<file path="config.mk">
export PLATFORM = ihp-sg13g2
export DESIGN_NAME = addsub_scheduler
export DESIGN_NICKNAME = d
export VERILOG_FILES = /design/src/rtl/addsub_scheduler_pkg.sv /design/src/rtl/addsub_scheduler_dp.sv /design/src/rtl/addsub_scheduler_rr_arb2.sv /design/src/rtl/addsub_scheduler.sv
export SDC_FILE = /design/constraint.sdc
export NUM_CORES = 1
export LEC_CHECK = 0
export BUFFER_PORTS_ARGS = -buffer_cell sg13g2_buf_2
export CAP_MARGIN = 20
export CORE_ASPECT_RATIO = 1.1
export CORE_MARGIN = 18
export CORE_UTILIZATION = 50
export CTS_BUF_LIST = sg13g2_buf_16
export CTS_CLUSTER_DIAMETER = 200
export DETAILED_ROUTE_END_ITERATION = 16
export PLACE_DENSITY = 0.83
export SYNTH_ARGS = -nofsm -noshare
export SYNTH_HDL_FRONTEND = slang
export SYNTH_HIERARCHICAL = 1
export SYNTH_SLANG_ARGS = --single-unit
</file>
<file path="constraint.sdc">
create_clock -name clk -period 4.4 [get_ports clk]
set_clock_uncertainty 0.2 [all_clocks]
set_input_delay 0.44 -clock clk [delete_from_list [all_inputs] [get_ports clk]]
set_output_delay 0.44 -clock clk [all_outputs]
set_load 0.01 [all_outputs]
</file>
<file path="src/rtl/addsub_scheduler_pkg.sv">
// Shared constants for the add/sub scheduler: FSM encodings and default datapath width.
package addsub_scheduler_pkg;

   localparam int DEFAULT_N = 16;

   localparam logic [1:0] ST_IDLE = 2'd0;
   localparam logic [1:0] ST_EXEC = 2'd1;
   localparam logic [1:0] ST_RESP = 2'd2;

endpackage

</file>
<file path="src/rtl/addsub_scheduler_dp.sv">
// Combinational N-bit two's-complement add/subtract with signed-overflow detect.
module addsub_dp #(
   parameter int N = 16
) (
   input  logic [N-1:0] a,
   input  logic [N-1:0] b,
   input  logic         sub,
   output logic [N-1:0] s,
   output logic         ovf
);

   logic [N-1:0] b_x;
   logic [N-1:0] low_sum;
   logic [N:0]   full_sum;
   logic         carry_in_msb;
   logic         carry_out_msb;

   assign b_x = b ^ {N{sub}};

   // Low N-1 bits summed separately so bit N-1 of the result is the carry into the MSB.
   assign low_sum  = {1'b0, a[N-2:0]} + {1'b0, b_x[N-2:0]} + {{(N-1){1'b0}}, sub};
   assign full_sum = {1'b0, a} + {1'b0, b_x} + {{N{1'b0}}, sub};

   assign carry_in_msb  = low_sum[N-1];
   assign carry_out_msb = full_sum[N];

   assign s   = full_sum[N-1:0];
   assign ovf = carry_in_msb ^ carry_out_msb;

endmodule

</file>
<file path="src/rtl/addsub_scheduler_rr_arb2.sv">
// Two-input round-robin arbiter; grants only while enabled, prefers the requester
// that did not win last time when both are asking.
module rr_arb2 (
   input  logic [1:0] req,
   input  logic       en,
   input  logic       last_grant,
   output logic [1:0] grant,
   output logic       next_last
);

   always_comb begin
      grant = 2'b00;
      if (en) begin
         if (req == 2'b11) begin
            grant = last_grant ? 2'b01 : 2'b10;
         end else begin
            grant = req;
         end
      end
   end

   // Pointer only moves when somebody actually wins.
   always_comb begin
      next_last = last_grant;
      if (grant[1]) begin
         next_last = 1'b1;
      end else if (grant[0]) begin
         next_last = 1'b0;
      end
   end

endmodule

</file>
<file path="src/rtl/addsub_scheduler.sv">
// Shares one add/sub datapath between two requesters: round-robin grant in IDLE,
// compute in EXEC, hold a registered tagged result in RESP until it is taken.
module addsub_scheduler
   import addsub_scheduler_pkg::*;
#(
   parameter int N = DEFAULT_N
) (
   input  logic         clk,
   input  logic         rst,
   input  logic         req0_valid,
   output logic         req0_ready,
   input  logic [N-1:0] req0_a,
   input  logic [N-1:0] req0_b,
   input  logic         req0_sub,
   input  logic         req1_valid,
   output logic         req1_ready,
   input  logic [N-1:0] req1_a,
   input  logic [N-1:0] req1_b,
   input  logic         req1_sub,
   output logic         resp_valid,
   input  logic         resp_ready,
   output logic         resp_id,
   output logic [N-1:0] resp_s,
   output logic         resp_ovf
);

   // valid/ready: a request transfers on a rising edge where reqK_valid && reqK_ready;
   // the result transfers on an edge where resp_valid && resp_ready. Requesters hold
   // operands stable while waiting; resp_* stay stable while resp_ready is low.

   logic [1:0]   state;
   logic         last_grant;
   logic         next_last;
   logic [1:0]   grant;
   logic         arb_en;
   logic [N-1:0] op_a;
   logic [N-1:0] op_b;
   logic         op_sub;
   logic         op_id;
   logic [N-1:0] dp_s;
   logic         dp_ovf;

   // Gating with rst keeps both readys low while reset is held.
   assign arb_en = (state == ST_IDLE) && !rst;

   rr_arb2 u_arb (
      .req        ({req1_valid, req0_valid}),
      .en         (arb_en),
      .last_grant (last_grant),
      .grant      (grant),
      .next_last  (next_last)
   );

   assign req0_ready = grant[0];
   assign req1_ready = grant[1];

   addsub_dp #(.N(N)) u_dp (
      .a   (op_a),
      .b   (op_b),
      .sub (op_sub),
      .s   (dp_s),
      .ovf (dp_ovf)
   );

   always_ff @(posedge clk or posedge rst) begin
      if (rst) begin
         state      <= ST_IDLE;
         last_grant <= 1'b1;
         op_a       <= '0;
         op_b       <= '0;
         op_sub     <= 1'b0;
         op_id      <= 1'b0;
         resp_valid <= 1'b0;
         resp_id    <= 1'b0;
         resp_s     <= '0;
         resp_ovf   <= 1'b0;
      end else begin
         case (state)
            ST_IDLE: begin
               if (grant != 2'b00) begin
                  op_a       <= grant[1] ? req1_a   : req0_a;
                  op_b       <= grant[1] ? req1_b   : req0_b;
                  op_sub     <= grant[1] ? req1_sub : req0_sub;
                  op_id      <= grant[1];
                  last_grant <= next_last;
                  state      <= ST_EXEC;
               end
            end
            ST_EXEC: begin
               resp_s     <= dp_s;
               resp_ovf   <= dp_ovf;
               resp_id    <= op_id;
               resp_valid <= 1'b1;
               state      <= ST_RESP;
            end
            ST_RESP: begin
               if (resp_ready) begin
                  resp_valid <= 1'b0;
                  state      <= ST_IDLE;
               end
            end
            default: begin
               resp_valid <= 1'b0;
               state      <= ST_IDLE;
            end
         endcase
      end
   end

endmodule

</file>
After elaboration in Yosys (flattened, before gate mapping)
Cells that the tools add are included.
{ "word_totals": {"inputBits": 71, "ff_bits": 56} }
{ "classes": {"reduce_logical": 7, "eq_ne": 5, "n_mux": 13, "bitwise_logic": 3, "add_sub_neg": 4} }
{ "ops": {"columns": ["op", "count"], "rows": [
  ["2-to-1 mux 16 bit", 2],
  ["adder 16 x 16 -> 17 bit", 1],
  ["adder 17 x 1 -> 17 bit", 1],
  ["adder 15 x 15 -> 16 bit", 1],
  ["adder 16 x 1 -> 16 bit", 1],
  ["bitwise XOR 16 bit", 1],
  ["2-to-1 mux 2 bit", 5],
  ["case mux 2 bit (3 select lines)", 1],
  ["AND reduction 2 bit", 3],
  ["== test 2 bit (second input constant)", 2],
  ["2-to-1 mux 1 bit", 4],
  ["case mux 1 bit (3 select lines)", 1],
  ["== test 2 x 1 -> 1 bit (second input constant)", 1],
  ["zero test 2 bit", 1],
  ["inequality test 2 x 1 -> 1 bit (second input constant)", 1],
  ["inequality test 2 bit (second input constant)", 1],
  ["nonzero test 2 bit", 1],
  ["logical AND 1 bit", 1],
  ["zero test 1 bit", 1],
  ["inverter 1 bit", 1],
  ["bitwise XOR 1 bit", 1]
]} }

Logic depth before layout (Yosys ltp)
Gate-level depths: netlist of the first run.
{ "depth": {"word_depth": 6, "ltp_mapped": 12} }

Modules after synthesis
The synthesis of the first run kept the hierarchy.
{ "modules_own_cells": {"columns": ["module", "n_inst", "seq_area_each_um2", "area_per_inst_um2", "cells_each"], "rows": [
  ["addsub_scheduler", 1, 2743.4, 4683.0, 167],
  ["addsub_dp", 1, 0.0, 3167.6, 317],
  ["rr_arb2", 1, 0.0, 67.1, 7]
]} }

Least setup slack after synthesis of the first run
No wires, ideal clock.
{ "synth_timing": {"path_type": "flip-flop to flip-flop", "startpoint": "reg op_b[0]", "endpoint": "reg resp_s[14]", "stages_incl_launch_ff": 13, "required_time_ns": 4.082, "t_arrival_ns": 1.828, "n_path_buf": 2, "setup_ns": 0.118, "path_slack_ns": 2.254, "period_less_slack_ns": 2.146, "path_cell_list": "dfrbpq_1 > buf_8 > and2_1 > o21ai_1 > nand4_1 > a221oi_1 > a221oi_1 > a221oi_1 > buf_2 > o21ai_1 > a221oi_1 > xnor2_1 > mux2_1"} }
{ "synth_via": {"elab_chain_cells": 3} }
{ "synth_lines": {"columns": ["item", "line", "text"], "rows": [
  ["start: declaration", "addsub_scheduler.sv:37", "logic [N-1:0] op_b;"],
  ["start signal: assignment", "addsub_scheduler.sv:82", "op_b <= grant[1] ? req1_b : req0_b;"],
  ["bitwise XOR 16 bit", "addsub_scheduler_dp.sv:18", "assign b_x = b ^ {N{sub}};"],
  ["adder 16 x 16 -> 17 bit", "addsub_scheduler_dp.sv:22", "assign full_sum = {1'b0, a} + {1'b0, b_x} + {{N{1'b0}}, sub};"],
  ["adder 17 x 1 -> 17 bit", "addsub_scheduler_dp.sv:22", null],
  ["net dp_s[14]", "addsub_scheduler.sv:40", "logic [N-1:0] dp_s;"],
  ["end signal: assignment", "addsub_scheduler.sv:90", "resp_s <= dp_s;"],
  ["end: declaration", "addsub_scheduler.sv:23", "output logic [N-1:0] resp_s,"]
]} }
The timed path passes the listed nets, and every way through them passes these cells.
A chain may end at the register's enable or synchronous reset.

Worst setup path after layout of the first run
{ "layout_timing": {"startpoint": "reg op_sub", "endpoint": "reg resp_ovf"} }
{ "layout_via": {"elab_chain_cells": 4} }
{ "layout_lines": {"columns": ["item", "line", "text"], "rows": [
  ["start: declaration", "addsub_scheduler.sv:38", "logic op_sub;"],
  ["start signal: assignment", "addsub_scheduler.sv:83", "op_sub <= grant[1] ? req1_sub : req0_sub;"],
  ["bitwise XOR 16 bit", "addsub_scheduler_dp.sv:18", null],
  ["adder 16 x 16 -> 17 bit or adder 15 x 15 -> 16 bit (tied branches)", "addsub_scheduler_dp.sv:22, addsub_scheduler_dp.sv:21", null],
  ["adder 17 x 1 -> 17 bit or adder 16 x 1 -> 16 bit (tied branches)", "addsub_scheduler_dp.sv:22, addsub_scheduler_dp.sv:21", null],
  ["bitwise XOR 1 bit *", "addsub_scheduler_dp.sv:28", "assign ovf = carry_in_msb ^ carry_out_msb;"],
  ["net dp_ovf", "addsub_scheduler.sv:41", "logic dp_ovf;"],
  ["end signal: assignment", "addsub_scheduler.sv:91", "resp_ovf <= dp_ovf;"],
  ["end: declaration", "addsub_scheduler.sv:24", "output logic resp_ovf"]
]} }
Mark *: on every way through the listed nets, which the timed path passes. The rest lies on a longest branch.

==> results.txt, run 1 <==
- The via count of the first global-routing pass is around 3,800.
* Placer's final routability congestion estimate: 0.550
* Share of cells above drive strength 1: between 10% and 20%
* Area share of the leading cell type in the synthesized netlist: between 30 and 40%
- Req. time, crit path: around 4300 ps
- Clock-pin slew was measured on the worst setup and hold paths at 20 ps.
- Fill cells in the final layout number between 800 and 900.
* Tightest Pin Transition: between 300 and 400 ps
* Gate Count Post-Synth: roughly 500
* Tap Count: 0
- TritonCTS built the clock tree.
* Source-to-sink clock delay at the later pin of the worst-skew pair: about 170 ps
* Nets in the synthesized netlist: around 560
* Metal4 WL post-DR: 643 µm
- The number of cells on the worst reg-to-reg path is 14.
* Synthesized area: between 7000 and 8000 µm²
- Final hold viol count: 0
- In the post-synthesis netlist, the biggest area contributors are sg13g2_dfrbpq_1, sg13g2_mux2_1, sg13g2_xnor2_1.
* Post-detailed-route wirelength per cell: about 24 µm
- Setup slack on the worst reg-to-reg path comes out at roughly 1400 ps.
* Routed Antenna Nets: 0
* GRT Util Overall: around 7.7%
- Footprint of the multi-input gates: between 4000 and 5000 µm²
- Setup crit end: resp_ovf
* Global-route congestion overflow total: 0
- Sequential share of the synthesized area: 34.6%
- Worst stage delay on the critical path: roughly 380 ps
- Layout Area Growth over Synthesis: 13.5%
- Cell-by-cell trace of the critical path: buf_1 -> buf_1 -> inv_1 -> buf_1 -> buf_1 -> nand2_1 -> a221oi_1 -> a221oi_1 -> a221oi_1 -> buf_1 -> o21ai_1 -> a21o_1 -> a221oi_1 -> mux2_1
- Number of buffers on the longest clock path: 2
- Peak clock frequency supported by timing: roughly 330 MHz
* Total of endpoints with negative setup slack in the final report: 0
* Number of DRC markers in iteration 0: around 260
* CP Max Fanout: 8
- Dividing the detail-routed via count by the number of cells gives about 6.5.
* Estimated wirelength of the detail-placed design: 11,900 µm
- Sequential Area: 2740 µm²
- Data arrival time at the worst-slack endpoint: ~2900 ps
- Number of vias in the routed layout: approximately 3,900
- In this run the critical register-to-register path is captured at resp_ovf.
* Overall die width: 156 µm
* First-pass GRT wire length: 23,800 µm
- For the finished layout, the period the worst path requires is 3020 ps.
- Number of pins exceeding their max-slew limit in the final report: 0
- Pin count of the biggest net entering global routing: 9
* Antenna violations before repair: 0
- Averaged over all synthesized cells, the footprint is between 15 and 20 µm².
- The top cell types in the final layout, fill and taps aside, are sg13g2_buf_2, sg13g2_mux2_1, sg13g2_dfrbpq_1, sg13g2_buf_1, sg13g2_o21ai_1.
- Number of max-fanout violations in the final report: 0
- Die extent in y: 168 µm
- HP Class: reg -> reg
- The worst path uses 68.6% of the clock period.
* Final antenna diode count: 0
- For this run, the detailed router's first-pass iteration total came to 4.
- Fin nets: a little under 700
- The synthesized netlist contains 36 unique library cells.
- RR Startpoint: op_sub
* Area leader, netlist: sg13g2_dfrbpq_1
- Commonest non-fill, non-tap cell in the layout: sg13g2_buf_2
- Among all flip-flop cells after synthesis, the most frequent one is sg13g2_dfrbpq_1.
* Num ports: between 90 and 100
- Input and output buffers added on the ports amount to between 90 and 100.
- Routed Metal2 length: between 7000 and 8000 µm
* Routed length on Metal3: approximately 6800 µm
- CTS sink count: between 50 and 60
- Post-CTS timing repair inserted 0 buffers for setup.
- Setup Crit Path Kind: reg -> reg
* Effective utilization at floorplan: 51.5%
* Die area: between 20,000 and 30,000 µm²
- The largest individual stage delay along the critical path comes from the cell sg13g2_a221oi_1.
- Row generation in the floorplan step produced 34 rows.
* Unrepaired setup endpoints after global routing: no
- The tool flagged a number of max-cap violations equal to 0.
- Clock root buffer master: sg13g2_buf_16
* Hold buffers post-CTS: 0
- STA classifies the critical path endpoint as a register.
- Floorplan core area: ~15,000 µm²
* CTS H-Tree Depth: 3
* Status: complete, no violations
* Number of synthesized register bits: 56
* Aggregate routed wire length: 14,800 µm
- For the final routed database, the setup TNS stands at 0 ps.
* # resized after CTS: 0
- Number of buffers inserted during clock tree synthesis: 9
- Critical path launch point type: register
- Remaining max-slew budget at the tightest pin: approximately 85%
* Startpoint of the most critical setup path: op_sub
- For this run, the number of Yosys warnings is 5.
* Residual DRC: 0
- The most numerous cell type found on the critical path is sg13g2_buf_1.
-- routing by layer --
metal | vias to the layer above | part of all wire (%) | track usage [%]
Metal5 | - | 0 | 0
Metal4 | 0 | 4.4 | 0.0860
Metal3 | 138 | 46 | 12.2
Metal2 | 1782 | 50 | 19.4
Metal1 | 1997 | - | -
-- worst max-delay path, delay by kind of cell, from the launching register on --
family	cells	cell delay, ps
DFF	1	220
muxes	1	120
buffers and inverters	6	1060
and+or+nand+nor	1	70
AOI/OAI and AO/OA	6	1240
-- worst min path at each step --
stage,from,endpoint,slack [ps],depth (start not counted)
2_1_floorplan,op_a[13],op_a[13],100,1
3_3_place_gp,op_id,resp_id,110,1
3_5_place_dp,resp_s[8],resp_s[8],110,1
4_1_cts,resp_s[8],resp_s[8],120,1
5_1_grt,resp_s[12],resp_s[12],120,1
6_report,resp_s[8],resp_s[8],110,1
-- final cells by class --
type	count	share of cell area [%]
flip-flops and latches	56	30.5
clock buffers	9	4.54
multi-input cells	380	50.7
repair buffers	135	12.7
inverters	25	1.55
-- Yosys cell counts, types with 9 or more instances --
master and count:
sg13g2_mux2_1 81, sg13g2_dfrbpq_1 56, sg13g2_o21ai_1 42, sg13g2_nor2_1 34
sg13g2_xnor2_1 31, sg13g2_a21oi_1 30, sg13g2_nand2_1 25, sg13g2_inv_1 23
sg13g2_nand3_1 14, sg13g2_a221oi_1 12, sg13g2_and2_1 12, sg13g2_nor2b_1 11
sg13g2_a21o_1 10, sg13g2_buf_1 10, sg13g2_nand2b_1 10, sg13g2_nor3_1 10
sg13g2_xor2_1 10, sg13g2_a22oi_1 9
-- cell families (layout without fill, tap and decap cells) --
kind of cell / Yosys count / in the layout / synth area share (%)
AND/OR/NAND/NOR: 150 / 150 / 16.9
AO/OA/AOI/OAI: 103 / 103 / 13.3
multiplexers: 86 / 86 / 19.8
flip-flops: 56 / 56 / 34.6
buffers and inverters: 55 / 169 / 7.84
XOR/XNOR: 41 / 41 / 7.52
-- flip-flops by register name, summed over array words and instances, names as in the netlist --
register	cells
last_grant	1
resp_s	16
resp_id	1
op_sub	1
op_id	1
state	2
op_a	16
resp_ovf	1
resp_valid	1
op_b	16
-- metrics by stage --
stage                     hold WS [ps]  cells  utilization, %  instance area (µm²)  worst slack [ps]
after floorplan                   96.7    491               -                 7920              2250
after global placement             107    596            55.9                 8580              1570
after detailed placement           109    596            55.9                 8580              1420
after CTS                          116    605            58.5                 8990              1420
after global routing               121    605            58.5                 8990              1070
final                              112    605            58.5                 8990              1380
Power of run 1 is not shown: default switching activity piles up to over one toggle a cycle in this logic, so the estimate is an artifact.
==> inputs of run 2 (changes only) <==
Clock period 4.4 ns to 3.05 ns, I/O delays scaled along.
==> run 2 against run 1 <==
  * Utilization rose by 0.19 points
  * Die area did not move
  * Global-route usage is 0.084 points lower
  * Critical path depth shrank 2
  * Critical endpoint unchanged
==> results.txt, run 2 (synthesized netlist as in run 1, its figures left out) <==
- Status: complete, no violations (unchanged).
* Clock-pin slew on the worst setup and hold paths: 20 ps (about the same)
- The number of cells traversed by the worst hold path came to 1 (unchanged).
- The total count of hold-check failures in the final report came to 0 (unchanged).
* Layer with the highest usage: Metal2 (unchanged)
* Setup Crit Path Kind: reg -> reg (unchanged)
* CTS H-Tree Depth: 3 (unchanged)
* Number of buffers on the longest clock path: 2 (unchanged)
* Num ports: 92 (unchanged)
- The most common cell after layout, fill and taps aside was sg13g2_buf_2 (unchanged).
* Number of standard-cell rows in the floorplan: 34 (unchanged)
* Die extent in y: 168 µm (unchanged)
* Cell area after layout: 9020 µm² (was 8990 µm²)
- The overall routed net length is 14,800 µm (about the same).
- Global-route congestion overflow total: 0 (unchanged)
- The hold slack is 112 ps (about the same).
- The area of the die was 26,200 µm² (unchanged).
- Floorplan core area: 15,400 µm² (unchanged)
* Peak clock frequency supported by timing: 368 MHz (was 331 MHz)
- The launching element type of the critical path is a register (unchanged).
- TNS Setup: 0 ps (unchanged)
* First-pass GRT wire length: 23,600 µm (was 23,800 µm)
- Placement-stage worst setup slack: 403 ps (was 1420 ps)
- HP Class: reg -> reg (unchanged)
- Layout Area Growth over Synthesis: 13.9% (was 13.5%)
* GRT Util Overall: 7.66% (was 7.75%)
- Final period demand of the worst path: 2720 ps (was 3020 ps)
* Metal2 Resource Use GR: 18.5% (was 19.4%)
* Number of buffers inserted by post-CTS setup repair: 0 (unchanged)
* Req. time, crit path: 2900 ps (was 4250 ps)
- Top flop regs: op_a x16, op_b x16, resp_s x16 (unchanged).
- CTS sink count: 56 (unchanged)
- Fin crit share: 89.0% (was 68.6%)
- Fin nets: 682 (was 678)
* Routed Antenna Nets: 0 (unchanged)
* Source-to-sink clock delay at the later pin of the worst-skew pair: 160 ps (was 170 ps)
* R2R Path End: resp_ovf (unchanged)
* RR Startpoint: op_sub (unchanged)
* Number of vias in the routed layout: 3,924 (was 3,917)
- The final weighted congestion of routability-driven global placement was 0.560 (was 0.550).
* Final antenna diode count: 0 (unchanged)
- The root buffer cell was sg13g2_buf_16 (unchanged).
* Hold Crit Start: resp_s[8] (unchanged)
* Estimated wirelength of the detail-placed design: 12,100 µm (was 11,900 µm)
* Number of detailed-routing iterations run before antenna repair: 4 (unchanged)
- Hold buffers post-CTS: 0 (unchanged)
* Unrepaired setup endpoints after global routing: no (unchanged)
- The final count of pins violating max slew came to 0 (unchanged).
- Remaining max-slew budget at the tightest pin: 82.5% (was 85.4%)
- The initial core utilization is 51.5% (unchanged).
- The initial antenna violation count was 0 (unchanged).
- The type of element capturing the critical path is a register (unchanged).
* Number of max-fanout violations in the final report: 0 (unchanged)
- The capture endpoint of the worst hold path is resp_s[8] (unchanged).
- The max-cap violation count was 0 (unchanged).
* Data arrival time at the worst-slack endpoint: 2560 ps (was 2870 ps)
* Number of DRC markers in iteration 0: 259 (was 255)
- Routing usage on Metal3: 12.3% (was 12.2%)
* Slack of the critical path: 334 ps (was 1380 ps)
- The largest fanout on the critical path is 8 (unchanged).
* Highest-count cells in the layout ignoring fill and taps: sg13g2_buf_2, sg13g2_mux2_1, sg13g2_dfrbpq_1, sg13g2_buf_1, sg13g2_o21ai_1 (unchanged)
- Standard cell area after detailed placement: 8610 µm² (was 8580 µm²)
- # resized after CTS: 0 (unchanged)
* Overall die width: 156 µm (unchanged)
* Number of cells traversed by the worst register-to-register path: 12 (was 14)
- Share of cells above drive strength 1: 19.2% (was 19.3%)
- Total of endpoints with negative setup slack in the final report: 0 (unchanged)
- Number of buffers inserted during clock tree synthesis: 9 (unchanged)
- Post-detailed-route wirelength per cell: 24.4 µm (about the same)
- The number of vias per cell came to 6.44 (was 6.47).
- Count of input and output buffers: 91 (unchanged)
- CTS tree: done (unchanged)
* Residual DRC: 0 (unchanged)
- The largest net degree at the start of global routing was 9 (unchanged).
* Via count of the first global-routing pass: 3,809 (was 3,833)
- The source of the critical timing path is op_sub (unchanged).
* Metal4 capacity usage during global routing: 0.447% (was 0.0860%)
- Register-to-Register Setup Slack: 330 ps (was 1380 ps)
- The number of well taps is 0 (unchanged).
- Tightest Pin Transition: 440 ps (was 367 ps)
[run 2: cell count changes in the layout (fill, tap and decap cells not counted)]
cell | previous run | this run
sg13g2_buf_1 | 44 | 48
[run 2: worst max-delay path, cell delays in order (launching register included)]
cell	delay, ps
sg13g2_dfrbpq_1	220
sg13g2_buf_1	160
sg13g2_nor2b_1	120
sg13g2_o21ai_1	120
sg13g2_nand4_1	170
sg13g2_a221oi_1	270
sg13g2_a221oi_1	230
sg13g2_a221oi_1	340
sg13g2_buf_1	240
sg13g2_o21ai_1	90
sg13g2_a21o_1	150
sg13g2_a221oi_1	170
sg13g2_mux2_1	130
[run 2: per-layer routing]
metal / routed length (µm) / up-vias
Metal5: 23 / -
Metal4: 826 / 2
Metal3: 6680 / 160
Metal2: 7300 / 1752
Metal1: - / 2010
[run 2: stage by stage]
stage	instances	util [%]
floorplan	491	-
global placement	600	56.1
detailed placement	600	56.1
CTS	609	58.7
global route	609	58.7
finish	609	58.7
[run 2: worst max-delay path by stage]
stage / cells after the start / to
floorplan: 12 / resp_s[14]
global placement: 12 / resp_s[14]
detailed placement: 12 / resp_ovf
CTS: 12 / resp_ovf
global route: 12 / resp_ovf
finish: 12 / resp_ovf
[run 2: final cells by class]
type	count	area [µm²]
clock buffers	9	408
fillers	825	6340
inverters	25	140
multi-input cells	380	4550
flip-flops and latches	56	2740
repair buffers	139	1170
Power of run 2 is left out for the same reason.
==> inputs of run 3 (changes only) <==
Settings changed: PLACE_DENSITY 0.83 to 0.84, SYNTH_HIERARCHICAL 1 to unset.
==> run 3 against run 2 <==
  * Utilization is 0.60 points lower
  * Final cell count is 2.0% higher
  * Global-route usage is 0.45 points higher
  * Register-to-register slack better by 110 ps
  * Die area is 6.3% lower
  * Via count is 1.9% lower
  * Worst setup slack better by 110 ps
  * Clock-buffer cell count stayed put
  * Non-clock buffer count is 1 lower
  * Synthesized cell count is 5.9% higher
  * Flip-flop and latch count stayed put
  * Sequential share of layout area is 2.6 points higher
==> results.txt, run 3 <==
* Routed Metal2 length: 7600 µm (was 7300 µm)
- Tap Count: 0 (unchanged)
- RR Startpoint: op_sub (unchanged)
- Number of standard-cell rows in the floorplan: 33 (was 34)
- HP Class: reg -> reg (unchanged)
- The number of cells in the design after placement was 612 (was 600).
- Residual DRC: 0 (unchanged)
- Final antenna diode count: 0 (unchanged)
- The highest cell delay on the worst timing path was 350 ps (was 340 ps).
- The hold path startpoint is resp_s[15] (was resp_s[8]).
- Highest-count cells in the layout ignoring fill and taps: sg13g2_buf_2, sg13g2_o21ai_1, sg13g2_nand2_1, sg13g2_dfrbpq_1 (was sg13g2_buf_2, sg13g2_mux2_1, sg13g2_dfrbpq_1, sg13g2_buf_1, sg13g2_o21ai_1).
* Number of max-fanout violations in the final report: 0 (unchanged)
* Sw Pwr: roughly 1.5 mW
* # resized after CTS: 0 (unchanged)
* Number of DRC markers in iteration 0: 307 (was 259)
* GRT Util Overall: 8.11% (was 7.66%)
- Total of endpoints with negative setup slack in the final report: 0 (unchanged)
- The largest buffer count on any clock path is 2 (unchanged).
- In this run, the combinational gates consume between 40% and 50% of the power.
- The first-pass GRT wire length came to 23,200 µm (was 23,600 µm).
- Static Leak: around 420 nW
* CTS H-Tree Depth: 3 (unchanged)
- The fraction of layout instances using a drive strength above 1 is 16.7% (was 19.2%).
- Metal4 WL post-DR: 574 µm (was 826 µm)
- The total count of hold-check failures in the final report was 0 (unchanged).
* Die area: 24,600 µm² (was 26,200 µm²)
- The floorplan die width is 151 µm (was 156 µm).
- Top flop regs: op_a x16, op_b x16, resp_s x16 (unchanged)
- The dominant register cell in the synthesized netlist was sg13g2_dfrbpq_1 (unchanged).
- Area share of the leading cell type in the synthesized netlist: 37.7% (was 34.6%)
- The post-synthesis to final-layout area growth came to 14.3% (was 13.9%).
* Placer's final routability congestion estimate: 0.554 (was 0.560)
* Status: complete, no violations (unchanged)
- The final setup TNS came to 0 ps (unchanged).
* Standard cell area after detailed placement: 7910 µm² (was 8610 µm²)
- Net switching is a little over a third of the power.
- Nets in the synthesized netlist: 591 (was 562)
* Total power of the final layout: 4.39 mW
- The initial core utilization came to 50.9% (was 51.5%).
* R2R Path End: resp_s[15] (was resp_ovf)
* Setup Crit Path Kind: reg -> reg (unchanged)
- The depth of the worst register-to-register path came to 13 (was 12).
- Placement-stage worst setup slack: 528 ps (was 403 ps)
* Synth cell count leaders: sg13g2_o21ai_1, sg13g2_nand2_1, sg13g2_dfrbpq_1 (was sg13g2_mux2_1, sg13g2_dfrbpq_1, sg13g2_o21ai_1)
- Via/cell ratio: 6.20 (was 6.44)
- The distinct cell type count of the synthesized netlist was 31 (was 36).
* Number of synthesized register bits: 56 (unchanged)
* CTS tree: done (unchanged)
- Post-Layout Cell Count: 621 (was 609)
- Number of detailed-routing iterations run before antenna repair: 4 (unchanged)
- The most common cell after layout, fill and taps aside was sg13g2_buf_2 (unchanged).
* Source-to-sink clock delay at the later pin of the worst-skew pair: 160 ps (about the same)
- The master of the slowest instance on the critical path is sg13g2_a221oi_1 (unchanged).
- The max-cap violation count came to 0 (unchanged).
- Count of input and output buffers: 91 (unchanged)
- Internal power of the cells: approximately 2.8 mW
* Register-to-Register Setup Slack: 440 ps (was 330 ps)
- Area leader, netlist: sg13g2_dfrbpq_1 (unchanged)
- The overall routed net length is 14,500 µm (was 14,800 µm).
* Estimated wirelength of the detail-placed design: 11,800 µm (was 12,100 µm)
- Per-instance average area after synthesis: 14.0 µm² (was 16.1 µm²)
- The final instance area was 8320 µm² (was 9020 µm²).
- The count of yosys warnings during synthesis was 1 (was 5).
* Final period demand of the worst path: 2610 ps (was 2720 ps)
- The worst endpoint required time was 2890 ps (was 2900 ps).
- Endpoint class of the critical path: register (unchanged)
- Antenna violations before repair: 0 (unchanged)
* CTS sink count: 56 (unchanged)
* Worst min-delay path endpoint: resp_s[15] (was resp_s[8])
* Buffering stage count on the worst path with inverters included: 3 (was 2)
- The largest fanout on the critical path was 8 (unchanged).
- Gate Count Post-Synth: 520 (was 491)
- The number of primary I/O pins is 92 (unchanged).
- The clock transition at the registers of the reported paths came to 20 ps (about the same).
* Die extent in y: 163 µm (was 168 µm)
* Peak clock frequency supported by timing: 384 MHz (was 368 MHz)
- The routed length per instance came to 23.4 µm (was 24.4 µm).
- The core occupancy in the finished layout was 58.1% (was 58.7%).
* Clock root buffer master: sg13g2_buf_16 (unchanged)
- Cell area power density: 527 nW/µm²
* Cell-by-cell trace of the critical path: buf_1 -> buf_1 -> buf_1 -> nor2b_1 -> nor3_1 -> a21oi_1 -> a221oi_1 -> nor3_1 -> a221oi_1 -> and2_2 -> a221oi_1 -> xnor2_1 -> o21ai_1 (was buf_1 -> nor2b_1 -> o21ai_1 -> nand4_1 -> a221oi_1 -> a221oi_1 -> a221oi_1 -> buf_1 -> o21ai_1 -> a21o_1 -> a221oi_1 -> mux2_1)
- Synthesized area: 7280 µm² (was 7920 µm²)
- Tightest Pin Transition: 367 ps (was 440 ps)
- Global-route congestion overflow total: 0 (unchanged)
- Fin nets: 694 (was 682)
* Share of power burned in the clock network: between 10 and 15%
* Data arrival time at the worst-slack endpoint: 2440 ps (was 2560 ps)
- Dominant cells by area after synthesis: sg13g2_dfrbpq_1, sg13g2_o21ai_1, sg13g2_nand2_1 (was sg13g2_dfrbpq_1, sg13g2_mux2_1, sg13g2_xnor2_1).
* Number of buffers inserted by post-CTS setup repair: 0 (unchanged)
- Power share of the sequential group: 39.4%
* Remaining max-slew budget at the tightest pin: 85.4% (was 82.5%)
- Hold buffers post-CTS: 0 (unchanged)
- The share of the clock period used by the worst path after layout is 85.5% (was 89.0%).
* Number of vias in the routed layout: 3,851 (was 3,924)
- Cell depth of the worst min-delay path: 2 (was 1)
- The minimum setup slack in the final design was 443 ps (was 334 ps).
* Worst path top cell family by delay: compound AO/OA/AOI/OAI gates (unchanged)
- Floorplan core area: 14,300 µm² (was 15,400 µm²)
- Hold Slack: 80.6 ps (was 112 ps)
- Number of buffers inserted during clock tree synthesis: 9 (unchanged)
* Routed Antenna Nets: 0 (unchanged)
- Routed length on Metal3: 6350 µm (was 6680 µm)
- The launching element type of the critical path is a register (unchanged).
- The most repeated cell in the gate-level netlist after synthesis is sg13g2_o21ai_1 (was sg13g2_mux2_1).
- The largest net degree at the start of global routing came to 9 (unchanged).
- The final count of pins violating max slew was 0 (unchanged).
* Via count of the first global-routing pass: 3,820 (was 3,809)
* Highest ir drop seen on vdd: approximately 5.3 mV
- Sequential share of the synthesized area: 37.7% (was 34.6%)
- Unrepaired setup endpoints after global routing: no (unchanged)
## run 3: worst register-to-register path: cells and delay by family (launching register included)
kind | cells | stage delay, ps
AOI/OAI and AO/OA | 5 | 840
xor gates and xnor gates | 1 | 120
buffers and inverters | 3 | 580
DFF | 1 | 240
and+or+nand+nor | 4 | 510
## run 3: area by class of cell
class,instances,area (µm²)
clock buffers,9,408
repair buffers,138,1170
multi-input cells,397,3880
inverters,21,114
fillers,795,5990
flip-flops and latches,56,2740
## run 3: logic make-up (layout without fill, tap and decap cells)
group,count (synthesis),count (layout),share of synthesized area [%]
buf+inv,67,168,8.97
flops,56,56,37.7
compound gates,146,146,19.6
xor+xnor,43,43,8.57
simple gates,200,200,23.2
mux,8,8,1.99
## run 3: worst max-delay path by stage
| stage | start | to | slack (ps) | depth (start not counted) |
|---|---|---|---|---|
| global route | op_sub | resp_s[15] | 250 | 13 |
| CTS | op_sub | resp_s[15] | 490 | 13 |
| global placement | op_sub | resp_s[15] | 620 | 12 |
| finish | op_sub | resp_s[15] | 440 | 13 |
| floorplan | op_b[1] | resp_s[15] | 1070 | 12 |
| detailed placement | op_sub | resp_s[15] | 530 | 13 |
## run 3: metal layers
layer / part of all wire (%) / up-vias / GRT usage, %
Metal4: 4.0 / 0 / 0.0735
Metal2: 52 / 1742 / 20.4
Metal5: 0 / - / 0
Metal1: - / 2004 / -
Metal3: 44 / 105 / 12.7
## run 3: power by group through the flow
stage / sequential [mW] / combinational [mW] / clock (mW)
after floorplan: 1.62 / 1.78 / 0
after global placement: 1.71 / 1.93 / 0
after detailed placement: 1.73 / 2.00 / 0
after CTS: 1.73 / 2.02 / 0.641
after global routing: 1.77 / 2.26 / 0.666
final: 1.73 / 2.03 / 0.629
Power figures use the tool's default switching activity.
